## src/rtl/led_pattern_ctrl.sv

```systemverilog
// LED pattern controller.
// A free-running prescaler produces a 1 ms tick. A millisecond counter turns
// that tick into a programmable step period. A four-mode FSM, advanced by a
// debounced key pulse, selects what each step does to the LED vector.
module led_pattern_ctrl #(
  parameter int TICK_CYC = 50_000,
  parameter int LED_NUM  = 4
) (
  input  logic               clk,
  input  logic               rst_n,
  input  logic               key_pulse,
  input  logic [15:0]        period_ms,
  output logic [LED_NUM-1:0] led,
  output logic [1:0]         mode,
  output logic               tick_ms
);

  localparam int              PW        = (TICK_CYC > 1) ? $clog2(TICK_CYC) : 1;
  localparam logic [PW-1:0]   PRESC_MAX = PW'(TICK_CYC - 1);
  localparam logic [LED_NUM-1:0] LED_LSB = {{(LED_NUM-1){1'b0}}, 1'b1};

  typedef enum logic [1:0] {
    IDLE  = 2'd0,
    BLINK = 2'd1,
    RUN   = 2'd2,
    FLOW  = 2'd3
  } mode_t;

  mode_t              state_q, state_d;
  logic [PW-1:0]      presc_q, presc_d;
  logic [15:0]        ms_cnt_q, ms_cnt_d;
  logic [LED_NUM-1:0] led_q, led_d;
  logic               tick_int;
  logic               step;
  logic [15:0]        period_eff;

  // A period of 0 would never wrap sensibly, so it behaves as 1 ms.
  function automatic logic [15:0] eff_period(input logic [15:0] p);
    return (p == 16'd0) ? 16'd1 : p;
  endfunction

  // Mode sequence advanced by each key pulse.
  function automatic mode_t next_mode(input mode_t m);
    mode_t r;
    case (m)
      IDLE:    r = BLINK;
      BLINK:   r = RUN;
      RUN:     r = FLOW;
      default: r = IDLE;
    endcase
    return r;
  endfunction

  // LED value loaded when a mode is entered.
  function automatic logic [LED_NUM-1:0] entry_led(input mode_t m);
    logic [LED_NUM-1:0] r;
    case (m)
      IDLE:    r = '0;
      BLINK:   r = '1;
      default: r = LED_LSB;
    endcase
    return r;
  endfunction

  // LED update applied on each step of the current mode.
  function automatic logic [LED_NUM-1:0] step_led(input mode_t m,
                                                  input logic [LED_NUM-1:0] cur);
    logic [LED_NUM-1:0] r;
    case (m)
      IDLE:    r = '0;
      BLINK:   r = ~cur;
      RUN:     r = {cur[LED_NUM-2:0], cur[LED_NUM-1]};
      default: begin
        // Fill from the LSB up, blank once full, then restart from one LED.
        if (&cur)
          r = '0;
        else if (cur == '0)
          r = LED_LSB;
        else
          r = {cur[LED_NUM-2:0], 1'b1};
      end
    endcase
    return r;
  endfunction

  assign tick_int   = (presc_q == PRESC_MAX);
  assign period_eff = eff_period(period_ms);

  // Next-state logic: prescaler, ms counter, mode and LED pattern.
  always_comb begin
    state_d  = state_q;
    led_d    = led_q;
    presc_d  = tick_int ? '0 : presc_q + 1'b1;
    ms_cnt_d = ms_cnt_q;
    step     = 1'b0;

    // The >= compare lets a shortened period wrap on the next tick instead
    // of running the counter all the way round.
    if (tick_int) begin
      if (ms_cnt_q >= period_eff - 16'd1) begin
        ms_cnt_d = '0;
        step     = 1'b1;
      end else begin
        ms_cnt_d = ms_cnt_q + 16'd1;
      end
    end

    // A key pulse overrides a coincident step and restarts the timebase so
    // the first step in the new mode lands a full period later.
    if (key_pulse) begin
      state_d  = next_mode(state_q);
      led_d    = entry_led(state_d);
      presc_d  = '0;
      ms_cnt_d = '0;
    end else if (step) begin
      led_d    = step_led(state_q, led_q);
    end
  end

  // State register with asynchronous active-low reset.
  always_ff @(posedge clk or negedge rst_n) begin
    if (!rst_n) begin
      state_q  <= IDLE;
      led_q    <= '0;
      presc_q  <= '0;
      ms_cnt_q <= '0;
      tick_ms  <= 1'b0;
    end else begin
      state_q  <= state_d;
      led_q    <= led_d;
      presc_q  <= presc_d;
      ms_cnt_q <= ms_cnt_d;
      tick_ms  <= tick_int;
    end
  end

  assign led  = led_q;
  assign mode = state_q;

endmodule

```

## config.mk

```make
export PLATFORM = ihp-sg13g2
export DESIGN_NAME = led_pattern_ctrl
export DESIGN_NICKNAME = d
export VERILOG_FILES = /design/src/rtl/led_pattern_ctrl.sv
export SDC_FILE = /design/constraint.sdc
export NUM_CORES = 1
export LEC_CHECK = 0
export BUFFER_PORTS_ARGS = -buffer_cell sg13g2_buf_2
export CAP_MARGIN = 20
export CORE_UTILIZATION = 65
export DETAILED_ROUTE_END_ITERATION = 12
export PLACE_DENSITY = 0.88
export SLEW_MARGIN = 10
export SYNTH_ARGS = -nofsm -noshare
export SYNTH_HDL_FRONTEND = slang
export SYNTH_SLANG_ARGS = --single-unit
```

## constraint.sdc

```tcl
create_clock -name clk -period 5.4 [get_ports clk]
set_clock_uncertainty 0.05 [all_clocks]
set_input_delay 0.27 -clock clk [delete_from_list [all_inputs] [get_ports clk]]
set_output_delay 0.27 -clock clk [all_outputs]
set_load 0.005 [all_outputs]
```

## ihp-sg13g2_excerpts/config.mk

```make
# Some lines of ihp-sg13g2/config.mk
# A value set with ?= is a default, which the design's own settings replace.
export DONT_USE_CELLS += \
sg13g2_lgcp_1 \
sg13g2_sighold \
sg13g2_slgcp_1 \
sg13g2_dfrbp_2
export MIN_ROUTING_LAYER    ?= Metal2
export MAX_ROUTING_LAYER    ?= Metal5
```

## ihp-sg13g2_excerpts/tech.lef

```lef
# Some lines of ihp-sg13g2/lef/sg13g2_tech.lef
LAYER Metal1
  TYPE ROUTING ;
  DIRECTION HORIZONTAL ;
  PITCH 0.42 ;
  WIDTH 0.16 ;
END Metal1
LAYER Metal2
  TYPE ROUTING ;
  DIRECTION VERTICAL ;
  PITCH 0.48 ;
  WIDTH 0.20 ;
END Metal2
LAYER Metal3
  TYPE ROUTING ;
  DIRECTION HORIZONTAL ;
  PITCH 0.42 ;
  WIDTH 0.20 ;
END Metal3
LAYER Metal4
  TYPE ROUTING ;
  DIRECTION VERTICAL ;
  PITCH 0.48 ;
  WIDTH 0.20 ;
END Metal4
LAYER Metal5
  TYPE ROUTING ;
  DIRECTION HORIZONTAL ;
  PITCH 0.42 ;
  WIDTH 0.20 ;
END Metal5
# Some lines of ihp-sg13g2/lef/sg13g2_stdcell.lef
SITE CoreSite
  CLASS CORE ;
  SIZE 0.48 BY 3.78 ;
END CoreSite
```

## ihp-sg13g2_excerpts/setRC.tcl

```tcl
# Some lines of ihp-sg13g2/setRC.tcl
# kohm/um and pF/um, for estimates until the routed wires are extracted.
set_layer_rc -layer Metal2 -resistance 2.53519E-03 -capacitance 1.69121E-04
set_layer_rc -layer Metal3 -resistance 1.54329E-03 -capacitance 1.82832E-04
set_layer_rc -layer Metal4 -resistance 6.31424E-04 -capacitance 1.66454E-04
set_layer_rc -layer Metal5 -resistance 6.84051E-04 -capacitance 8.57431E-05
set_wire_rc -signal -resistance 2.07259E-03 -capacitance 1.73072E-04
set_wire_rc -clock -resistance 2.48603E-03 -capacitance 1.44812E-04
```

## ihp-sg13g2_excerpts/cells.lib

```liberty
/* Parts of the Liberty data used for synthesis and timing (excerpt, values as in the source). It
   holds, for a selection of cell families, the type with the most total area after synthesis. Some
   cells of the worst setup path after layout are included. Some of that path's arcs have their
   delay table, in full. Of an arc's conditions, only those that set its delay on the path are kept.
   Other cells, attributes and tables are omitted. */
/* ihp-sg13g2/lib/sg13g2_stdcell_typ_1p20V_25C.lib */
library (sg13g2_stdcell_typ_1p20V_25C) {
  delay_model : table_lookup;
  capacitive_load_unit (1,pf);
  leakage_power_unit : "1pW";
  time_unit : "1ns";
  voltage_unit : "1V";
  nom_temperature : 25;
  nom_voltage : 1.2;
  operating_conditions (sg13g2_stdcell_typ_1p20V_25C) {
    process : 1;
    temperature : 25;
    voltage : 1.2;
  }
  lu_table_template (TIMING_DELAY_7x7ds1) {
    variable_1 : input_net_transition;
    variable_2 : total_output_net_capacitance;
  }
  cell (sg13g2_a221oi_1) {
    area : 14.5152;
    pin (Y) {
      direction : "output";
      function : "!((A1*A2)+(B1*B2)+C1)";
      max_capacitance : 0.3;
      timing () {
        related_pin : "A1";
        timing_sense : negative_unate;
        timing_type : combinational;
        when : "(A2 * B1 * !B2 * !C1)";
        cell_rise (TIMING_DELAY_7x7ds1) {
          index_1 ("0.0186, 0.0966, 0.174, 0.3294, 0.6408, 1.263, 2.5074");
          index_2 ("0.001, 0.0234, 0.039, 0.0648, 0.108, 0.18, 0.3");
          values ( \
            "0.10679, 0.30735, 0.444921, 0.671691, 1.05128, 1.68375, 2.7378", \
            "0.135137, 0.3378, 0.475713, 0.703604, 1.08316, 1.71695, 2.77014", \
            "0.154811, 0.360753, 0.498959, 0.72667, 1.1073, 1.73988, 2.79421", \
            "0.183059, 0.401952, 0.541986, 0.770378, 1.15091, 1.784, 2.83895", \
            "0.219355, 0.471195, 0.61993, 0.854234, 1.2376, 1.87153, 2.92674", \
            "0.256057, 0.574737, 0.74316, 0.998888, 1.39894, 2.04265, 3.09675", \
            "0.29415, 0.717137, 0.92849, 1.22462, 1.67253, 2.3567, 3.43885" \
          );
        }
      }
    }
    pin (A1) {
      direction : "input";
      capacitance : 0.00296655;
      rise_capacitance : 0.00294125;
      fall_capacitance : 0.00299185;
    }
    pin (A2) {
      direction : "input";
      capacitance : 0.00300247;
      rise_capacitance : 0.00305076;
      fall_capacitance : 0.00295419;
    }
    pin (B1) {
      direction : "input";
      capacitance : 0.00292453;
      rise_capacitance : 0.00291621;
      fall_capacitance : 0.00293285;
    }
    pin (B2) {
      direction : "input";
      capacitance : 0.00302059;
      rise_capacitance : 0.00308525;
      fall_capacitance : 0.00295594;
    }
    pin (C1) {
      direction : "input";
      capacitance : 0.0028559;
      rise_capacitance : 0.00293337;
      fall_capacitance : 0.00277843;
    }
  }
  cell (sg13g2_buf_1) {
    area : 7.2576;
    pin (X) {
      direction : "output";
      function : "A";
      max_capacitance : 0.3;
      timing () {
        related_pin : "A";
        timing_sense : positive_unate;
        timing_type : combinational;
        cell_rise (TIMING_DELAY_7x7ds1) {
          index_1 ("0.0186, 0.0966, 0.174, 0.3294, 0.6408, 1.263, 2.5074");
          index_2 ("0.001, 0.0234, 0.039, 0.0648, 0.108, 0.18, 0.3");
          values ( \
            "0.0497009, 0.115315, 0.158891, 0.230819, 0.350969, 0.551218, 0.884669", \
            "0.0829743, 0.149228, 0.192875, 0.26469, 0.385024, 0.585176, 0.91895", \
            "0.103788, 0.170779, 0.214343, 0.286279, 0.406452, 0.606907, 0.940268", \
            "0.132908, 0.202704, 0.246186, 0.317797, 0.437829, 0.63809, 0.971759", \
            "0.172056, 0.249008, 0.292117, 0.363637, 0.483223, 0.683356, 1.01661", \
            "0.224761, 0.315172, 0.358203, 0.429152, 0.5489, 0.747993, 1.08054", \
            "0.295565, 0.406667, 0.45348, 0.525325, 0.64542, 0.845755, 1.1786" \
          );
        }
      }
    }
    pin (A) {
      direction : "input";
      capacitance : 0.00226339;
      rise_capacitance : 0.00229273;
      fall_capacitance : 0.00223405;
    }
  }
  cell (sg13g2_dfrbpq_1) {
    area : 48.9888;
    cell_leakage_power : 510.516;
    pin (Q) {
      direction : "output";
      function : "IQ";
      max_capacitance : 0.3;
    }
    pin (CLK) {
      direction : "input";
      capacitance : 0.00276968;
      rise_capacitance : 0.00296935;
      fall_capacitance : 0.00253673;
    }
    pin (D) {
      direction : "input";
      capacitance : 0.00141962;
      rise_capacitance : 0.00140953;
      fall_capacitance : 0.00142972;
    }
    pin (RESET_B) {
      direction : "input";
      capacitance : 0.00508666;
      rise_capacitance : 0.00509659;
      fall_capacitance : 0.00507838;
    }
    ff (IQ,IQN) {
      clear : "RESET_B'";
      clocked_on : "CLK";
      next_state : "D";
    }
  }
  cell (sg13g2_nand3b_1) {
    area : 12.7008;
    pin (Y) {
      direction : "output";
      function : "!(!A_N*B*C)";
      max_capacitance : 0.3;
      timing () {
        related_pin : "B";
        timing_sense : negative_unate;
        timing_type : combinational;
        cell_rise (TIMING_DELAY_7x7ds1) {
          index_1 ("0.0186, 0.0966, 0.174, 0.3294, 0.6408, 1.263, 2.5074");
          index_2 ("0.001, 0.0234, 0.039, 0.0648, 0.108, 0.18, 0.3");
          values ( \
            "0.0291764, 0.0932452, 0.136665, 0.2082, 0.327877, 0.527546, 0.859472", \
            "0.0570372, 0.136611, 0.18119, 0.253037, 0.37277, 0.5721, 0.904621", \
            "0.0722879, 0.171515, 0.220624, 0.294848, 0.414928, 0.614086, 0.946228", \
            "0.0925, 0.226642, 0.287743, 0.373425, 0.500811, 0.702557, 1.0348", \
            "0.117382, 0.306837, 0.388956, 0.500336, 0.652941, 0.873202, 1.2139", \
            "0.144117, 0.41038, 0.527797, 0.677264, 0.881073, 1.15463, 1.54008", \
            "0.166797, 0.536431, 0.704787, 0.923853, 1.20581, 1.57587, 2.06706" \
          );
        }
      }
    }
    pin (A_N) {
      direction : "input";
      capacitance : 0.00222256;
      rise_capacitance : 0.00225252;
      fall_capacitance : 0.00219259;
    }
    pin (B) {
      direction : "input";
      capacitance : 0.00297309;
      rise_capacitance : 0.00307879;
      fall_capacitance : 0.00286738;
    }
    pin (C) {
      direction : "input";
      capacitance : 0.00298984;
      rise_capacitance : 0.00311115;
      fall_capacitance : 0.00286853;
    }
  }
  cell (sg13g2_nor2_1) {
    area : 7.2576;
    cell_leakage_power : 82.9235;
    pin (Y) {
      direction : "output";
      function : "!(A+B)";
      max_capacitance : 0.3;
    }
    pin (A) {
      direction : "input";
      capacitance : 0.00304068;
      rise_capacitance : 0.00301218;
      fall_capacitance : 0.00306918;
    }
    pin (B) {
      direction : "input";
      capacitance : 0.00291906;
      rise_capacitance : 0.00299277;
      fall_capacitance : 0.00284534;
    }
  }
  cell (sg13g2_o21ai_1) {
    area : 9.072;
    cell_leakage_power : 126.64;
    pin (Y) {
      direction : "output";
      function : "!((A1+A2)*B1)";
      max_capacitance : 0.3;
    }
    pin (A1) {
      direction : "input";
      capacitance : 0.00337155;
      rise_capacitance : 0.00346418;
      fall_capacitance : 0.00327892;
    }
    pin (A2) {
      direction : "input";
      capacitance : 0.0033406;
      rise_capacitance : 0.00352754;
      fall_capacitance : 0.00315366;
    }
    pin (B1) {
      direction : "input";
      capacitance : 0.00320963;
      rise_capacitance : 0.00329962;
      fall_capacitance : 0.00311964;
    }
  }
  cell (sg13g2_xnor2_1) {
    area : 14.5152;
    cell_leakage_power : 194.767;
    pin (Y) {
      direction : "output";
      function : "!(A^B)";
      max_capacitance : 0.3;
    }
    pin (A) {
      direction : "input";
      capacitance : 0.00562179;
      rise_capacitance : 0.00565498;
      fall_capacitance : 0.0055886;
    }
    pin (B) {
      direction : "input";
      capacitance : 0.00508831;
      rise_capacitance : 0.00510961;
      fall_capacitance : 0.00506701;
    }
  }
}
```

**After elaboration in Yosys (flattened, before gate mapping)**

Index checks and enable logic that the tools add are counted.

- Add/subtract/negate cells: 3
- $mul: 0
- Divide/modulo/power cells: 0
- Magnitude comparators: 1
- Eq/ne operators: 4
- Shifts and indexed selects: 0
- Mux-type cells: 16
- Bitwise logic cells: 1
- Reduce and logical (&&, ||, !) cells: 7

Operators by type and width:

| operator | count |
|---|---|
| 16-bit 2-to-1 mux | 6 |
| 16-bit by 1-bit adder with 16-bit output, second input constant | 2 |
| 16-bit == test, second input constant | 1 |
| 16-bit >= comparator | 1 |
| 16-bit zero test | 1 |
| 4-bit 2-to-1 mux | 4 |
| 16-bit by 1-bit subtractor with 16-bit output, second input constant | 1 |
| 4-bit one-hot mux with 3 select lines | 1 |
| 4-bit one-hot mux with 2 select lines | 1 |
| 2-bit one-hot mux with 3 select lines | 1 |
| 2-bit by 1-bit == test with 1-bit output, second input constant | 2 |
| 2-bit zero test | 2 |
| 4-bit zero test | 1 |
| 4-bit NOT | 1 |
| 4-bit AND reduction | 1 |
| 2-bit nonzero test | 2 |
| 2-bit == test, second input constant | 1 |
| 1-bit 2-to-1 mux | 2 |
| 2-bit 2-to-1 mux | 1 |

- Flip-flop bits (word level): 39
- Bits in latches: 0
- Memory bits (writable): 0
- ROM bits: 0
- Input bits: 19
- Output and inout bits: 7
- Logic and storage cells: 37
- Memories: 0

**Logic depth before layout (Yosys ltp)**

- Depth in word-level cells: 8
- Depth in mapped cells: 12
- Mapped depth without buffers: 9

**Worst setup path after synthesis**

Ideal clock, no wire load.

- Path type: input -> register
- Start: input port period_ms[3]
- End: register led_q[3], in the netlist led[3]
- Library setup time: 122 ps
- Arrival: 1769 ps
- Data required time: 5228 ps
- Setup slack: 3458 ps
- Cell stages on the path: 10
- Path buffers: 1
- Path through: nor4_2 nand4_1 nand3b_1 nand4_1 a221oi_1 and4_1 a221oi_1 buf_4 nor2_2 mux2_1

- Word-level cells in the longest chain between the ends: 7

Ends and longest elaborated chain:

| element | RTL line | source |
|---|---|---|
| from (decl) | 12 | `input logic [15:0] period_ms,` |
| 16-bit zero test | 39 | `return (p == 16'd0) ? 16'd1 : p;` |
| 16-bit 2-to-1 mux * | 39 |  |
| 16-bit by 1-bit subtractor with 16-bit output * | 100 | `if (ms_cnt_q >= period_eff - 16'd1) begin` |
| 16-bit >= comparator * | 100 |  |
| 1-bit 2-to-1 mux * | 100 |  |
| 1-bit 2-to-1 mux * | 99 | `if (tick_int) begin` |
| 2-bit nonzero test (no line) * | n/a |  |
| to (signal assigned) | 130 | `led_q <= led_d;` |
| to (decl) | 32 | `logic [LED_NUM-1:0] led_q, led_d;` |

Mark *: on every way between the ends. The rest lies on a longest branch, timed or not.
A chain may end at the register's enable or synchronous reset.

**Final worst setup path**

- Start: input port period_ms[2]
- End: register led_q[2], in the netlist led[2]

The elaborated chain is that of the path after synthesis.

**Use of the excerpt's cells after synthesis**

Cells by type:

| library cell | count | total area (µm²) |
|---|---|---|
| dfrbpq_1 | 39 | 1910.6 |
| o21ai_1 | 35 | 317.5 |
| xnor2_1 | 18 | 261.3 |
| nor2_1 | 35 | 254.0 |
| a221oi_1 | 5 | 72.6 |
| nand3b_1 | 3 | 38.1 |
| buf_1 | 4 | 29.0 |
| other types (25) | 202 | 2055.6 |
| total | 341 | 4938.6 |

**Slew, load and delay along the final worst setup path**

With extracted wires. A load is pins plus wire; the timer also models wire resistance, so a delay can differ from the table's value at that load.

- Path type: input -> register
- Input arrival: 0.2700 ns

Arcs:

| library cell | arc | transitions | input wire delay (ns) | input slew (ns) | fanout | output load (pF) | arc delay (ns) |
|---|---|---|---|---|---|---|---|
| buf_2 | A to X | fall to fall | 0.0000 | 0.0001 | 6 | 0.0289 | 0.0895 |
| nor4_2 | B to Y | fall to rise | 0.0004 | 0.0556 | 5 | 0.0209 | 0.2378 |
| buf_1 | A to X | rise to rise | 0.0004 | 0.2268 | 5 | 0.0200 | 0.1712 |
| nand4_1 | A to Y | rise to fall | 0.0003 | 0.0916 | 3 | 0.0134 | 0.1842 |
| nand3b_1 | B to Y | fall to rise | 0.0002 | 0.2074 | 1 | 0.0055 | 0.0982 |
| nand4_1 | D to Y | rise to fall | 0.0001 | 0.0743 | 2 | 0.0075 | 0.1537 |
| a221oi_1 | A1 to Y | fall to rise | 0.0000 | 0.1199 | 2 | 0.0104 | 0.2268 |
| and4_1 | A to X | rise to rise | 0.0001 | 0.1914 | 1 | 0.0038 | 0.1832 |
| a221oi_1 | A2 to Y | rise to fall | 0.0000 | 0.0448 | 3 | 0.0135 | 0.1229 |
| nor2_2 | B to Y | fall to rise | 0.0001 | 0.1260 | 7 | 0.0446 | 0.2083 |
| buf_1 | A to X | rise to rise | 0.0006 | 0.2019 | 8 | 0.0525 | 0.2571 |
| mux2_1 | S to X | rise to fall | 0.0009 | 0.2186 | 1 | 0.0051 | 0.2141 |

- Arrival: 2.4202 ns
- Data required time: 5.4464 ns
- Setup slack: 3.0262 ns

==> impl_metrics.env <==
export IMPL_hpwl_mm=6.57
export IMPL_drv_slew=0
export IMPL_slew_headroom_pct=83.5
export IMPL_dieArea_um2=14900
export IMPL_die_width_um=122
export IMPL_place_congestion=0.466
export IMPL_drv_fanout=0
export IMPL_ioPinCount=26
export IMPL_synth_top_area_share_pct=38.7
export IMPL_synth_comb_area_leader="simple AND/OR/NAND/NOR gates"
export IMPL_intPower_mw=0.533
export IMPL_peakVddDrop_mv=1.21
export IMPL_worstPathRequired_ns=5.45
export IMPL_outcome="completed"
export IMPL_utilization_pct=73.9
export IMPL_grt_pass1_wl_mm=13.8
export IMPL_cts_hold_buffers=0
export IMPL_postSynthCellCount=341
export IMPL_synth_nets=360
export IMPL_synth_compound_area_share_pct=13.4
export IMPL_coreArea_um2=7220
export IMPL_routed_via_density=6.68
export IMPL_pre_cts_ws_ns=2.81
export IMPL_fin_crit_sh_pct=44.0
export IMPL_die_h_um=122
export IMPL_firstDrtPassIters=4
export IMPL_ant_nets=0
export IMPL_cts_tree="done"
export IMPL_worst_slack_ns=3.03
export IMPL_clock_latency_ns=0.22
export IMPL_ys_warn_count=1
export IMPL_hold_viol_final=0
export IMPL_p_seq_share_pct=66.9
export IMPL_yosys_area_share_simple_pct=32.5
export IMPL_synth_area_per_cell_um2=14.5
export IMPL_num_rows=22
export IMPL_ys_ff_latch=39
export IMPL_clock_sinks=39
export IMPL_wl_mm=8.38
export IMPL_wl_metal3_mm=3.46
export IMPL_multiInputGateArea_um2=2840
export IMPL_numCtsBuffers=9
export IMPL_holdWs_ns=0.250
export IMPL_crit_path_max_fanout=8
export IMPL_min_path_type="in2async"
export IMPL_drt_iter0_markers=170
export IMPL_drive_above_1_share_pct=13.0
export IMPL_nFillCells=335
export IMPL_p_clk_share_pct=18.3
export IMPL_arrival_ns=2.42
export IMPL_path_clk_slew_ns=0.04
export IMPL_syn_to_final_growth_pct=8.05
export IMPL_grt_max_degree=9
export IMPL_worstMarginPinSlew_ns=0.413
export IMPL_portBuffers=25
export IMPL_r2r_cells=9
export IMPL_yosysTopAreaCell="dfrbpq_1"
export IMPL_wl_metal2_mm=4.42
export IMPL_regArea_um2=1910
export IMPL_globalRouteOverflowTotal=0
export IMPL_dr_wl_metal4_um=502
export IMPL_wl_per_cell_um=21.8
export IMPL_clock_path_buffers=2
export IMPL_crit_type="in2reg"
export IMPL_synth_distinct_cells=32
export IMPL_antennaDiodeCount=0
export IMPL_p_leak_nw=144
export IMPL_rsz0062_at_grt="false"
export IMPL_setup_viol=0
export IMPL_seq_area_frac_synth_pct=38.7
export IMPL_cts_setup_buffers=0
export IMPL_root_buffer="buf_4"
export IMPL_synthXorXnorAreaFrac_pct=8.23
export IMPL_period_needed_ns=2.37
export IMPL_htree_levels=3
export IMPL_nets=404
export IMPL_switching_share_pct=20.6
export IMPL_clock_fmax_ghz=0.421
export IMPL_synth_area_leaders="dfrbpq_1 (39%), o21ai_1 (6.4%), xnor2_1 (5.3%)"
export IMPL_r2r_slack_ns=3.19
export IMPL_grt_pass1_vias=2416
export IMPL_cts_resized=0
export IMPL_combPwrFrac_pct=14.8
export IMPL_synthMuxAreaShare_pct=3.31
export IMPL_drcViolationCount=0
export IMPL_synth_area_um2=4940
export IMPL_max_cap_violations=0
export IMPL_antenna_found_initial=0
export IMPL_grtUsageTotal_pct=8.02
export IMPL_start_kind="input pin"
export IMPL_power_density_nw_per_um2=126
export IMPL_vias=2565
export IMPL_p_total_mw=0.672
export IMPL_start_util_pct=68.4
export IMPL_crit_path_end_kind="flip-flop"
export IMPL_tns_ns=0
export IMPL_p_sw_mw=0.139
export IMPL_taps=0
[synthesized netlist by cell type]
master	instances
a21o_1	4
a21oi_1	18
a21oi_2	1
a221oi_1	5
a22oi_1	4
and2_1	9
and3_1	3
and4_1	7
buf_1	4
buf_4	1
buf_8	1
dfrbpq_1	39
inv_1	23
mux2_1	9
nand2_1	25
nand2b_1	14
nand3_1	23
nand3b_1	3
nand4_1	16
nor2_1	35
nor2_2	10
nor2b_1	4
nor3_1	5
nor3_2	2
nor4_1	3
nor4_2	3
o21ai_1	35
or2_1	4
or3_1	1
or4_1	2
xnor2_1	18
xor2_1	10
[final cells by class]
class / instances / share of cell area (%)
inverters: 23 / 2.35
clock inverters: 1 / 0.102
multi-input cells: 273 / 53.1
repair buffers: 39 / 6.15
clock buffers: 9 / 2.45
flip-flops and latches: 39 / 35.8
[final timing paths]
check	from	end
setup reg to reg	presc_q[0]	ms_cnt_q[15]
max in group asynchronous	rst_n	ms_cnt_q[1]
setup / recovery	period_ms[2]	led[2]
hold / removal	rst_n	presc_q[11]
min in group clk	presc_q[0]	presc_q[0]
hold reg to reg	presc_q[0]	presc_q[0]
[flip-flops by register name (all words and copies together), names as in the netlist]
name / cells
ms_cnt_q: 16
presc_q: 16
led: 4
mode: 2
tick_ms: 1
[routing by layer]
metal / global-route usage [%] / part of all wire (%)
Metal2: 21.6 / 53
Metal3: 11.4 / 41
Metal4: 0.320 / 6.0
Metal5: 0 / 0
[power by group through the flow]
stage                     logic, mW  clock network, mW  registers [mW]
final                        0.0997              0.123           0.449
after global routing          0.112              0.136           0.452
after CTS                     0.100              0.127           0.449
after detailed placement      0.100                  0           0.453
after global placement       0.0953                  0           0.452
after floorplan              0.0614                  0           0.447
[worst max-delay path: stages]
cell and delay (ns):
buf_2 0.09, nor4_2 0.24, buf_1 0.17, nand4_1 0.18, nand3b_1 0.10, nand4_1 0.15, a221oi_1 0.23, and4_1 0.18
a221oi_1 0.12, nor2_2 0.21, buf_1 0.26, mux2_1 0.21
[cell families after synthesis]
| group | Yosys count |
|---|---|
| flops | 39 |
| compound gates | 67 |
| xor+xnor | 28 |
| mux | 9 |
| simple gates | 169 |
| buf+inv | 29 |
[cells in the final DEF (no fill, tap or decap), drive strengths merged]
master,synthesis,layout
nand3,23,23
nand2,25,25
and4,7,7
a21oi,19,19
dfrbpq,39,39
or3,1,1
or2,4,4
nor2b,4,4
xnor2,18,18
buf,6,48
nand2b,14,14
and2,9,9
a21o,4,4
and3,3,3
a221oi,5,5
nand3b,3,3
nor3,7,7
o21ai,35,35
mux2,9,9
inv,23,24
nor2,45,45
a22oi,4,4
nand4,16,16
xor2,10,10
or4,2,2
nor4,6,6
[stage by stage]
step / instance area [um^2] / cells
3_3_place_gp: 5200 / 374
2_1_floorplan: 4940 / 341
5_1_grt: 5340 / 384
3_5_place_dp: 5200 / 374
4_1_cts: 5340 / 384
6_report: 5340 / 384
(Power assumes the default switching activity.)
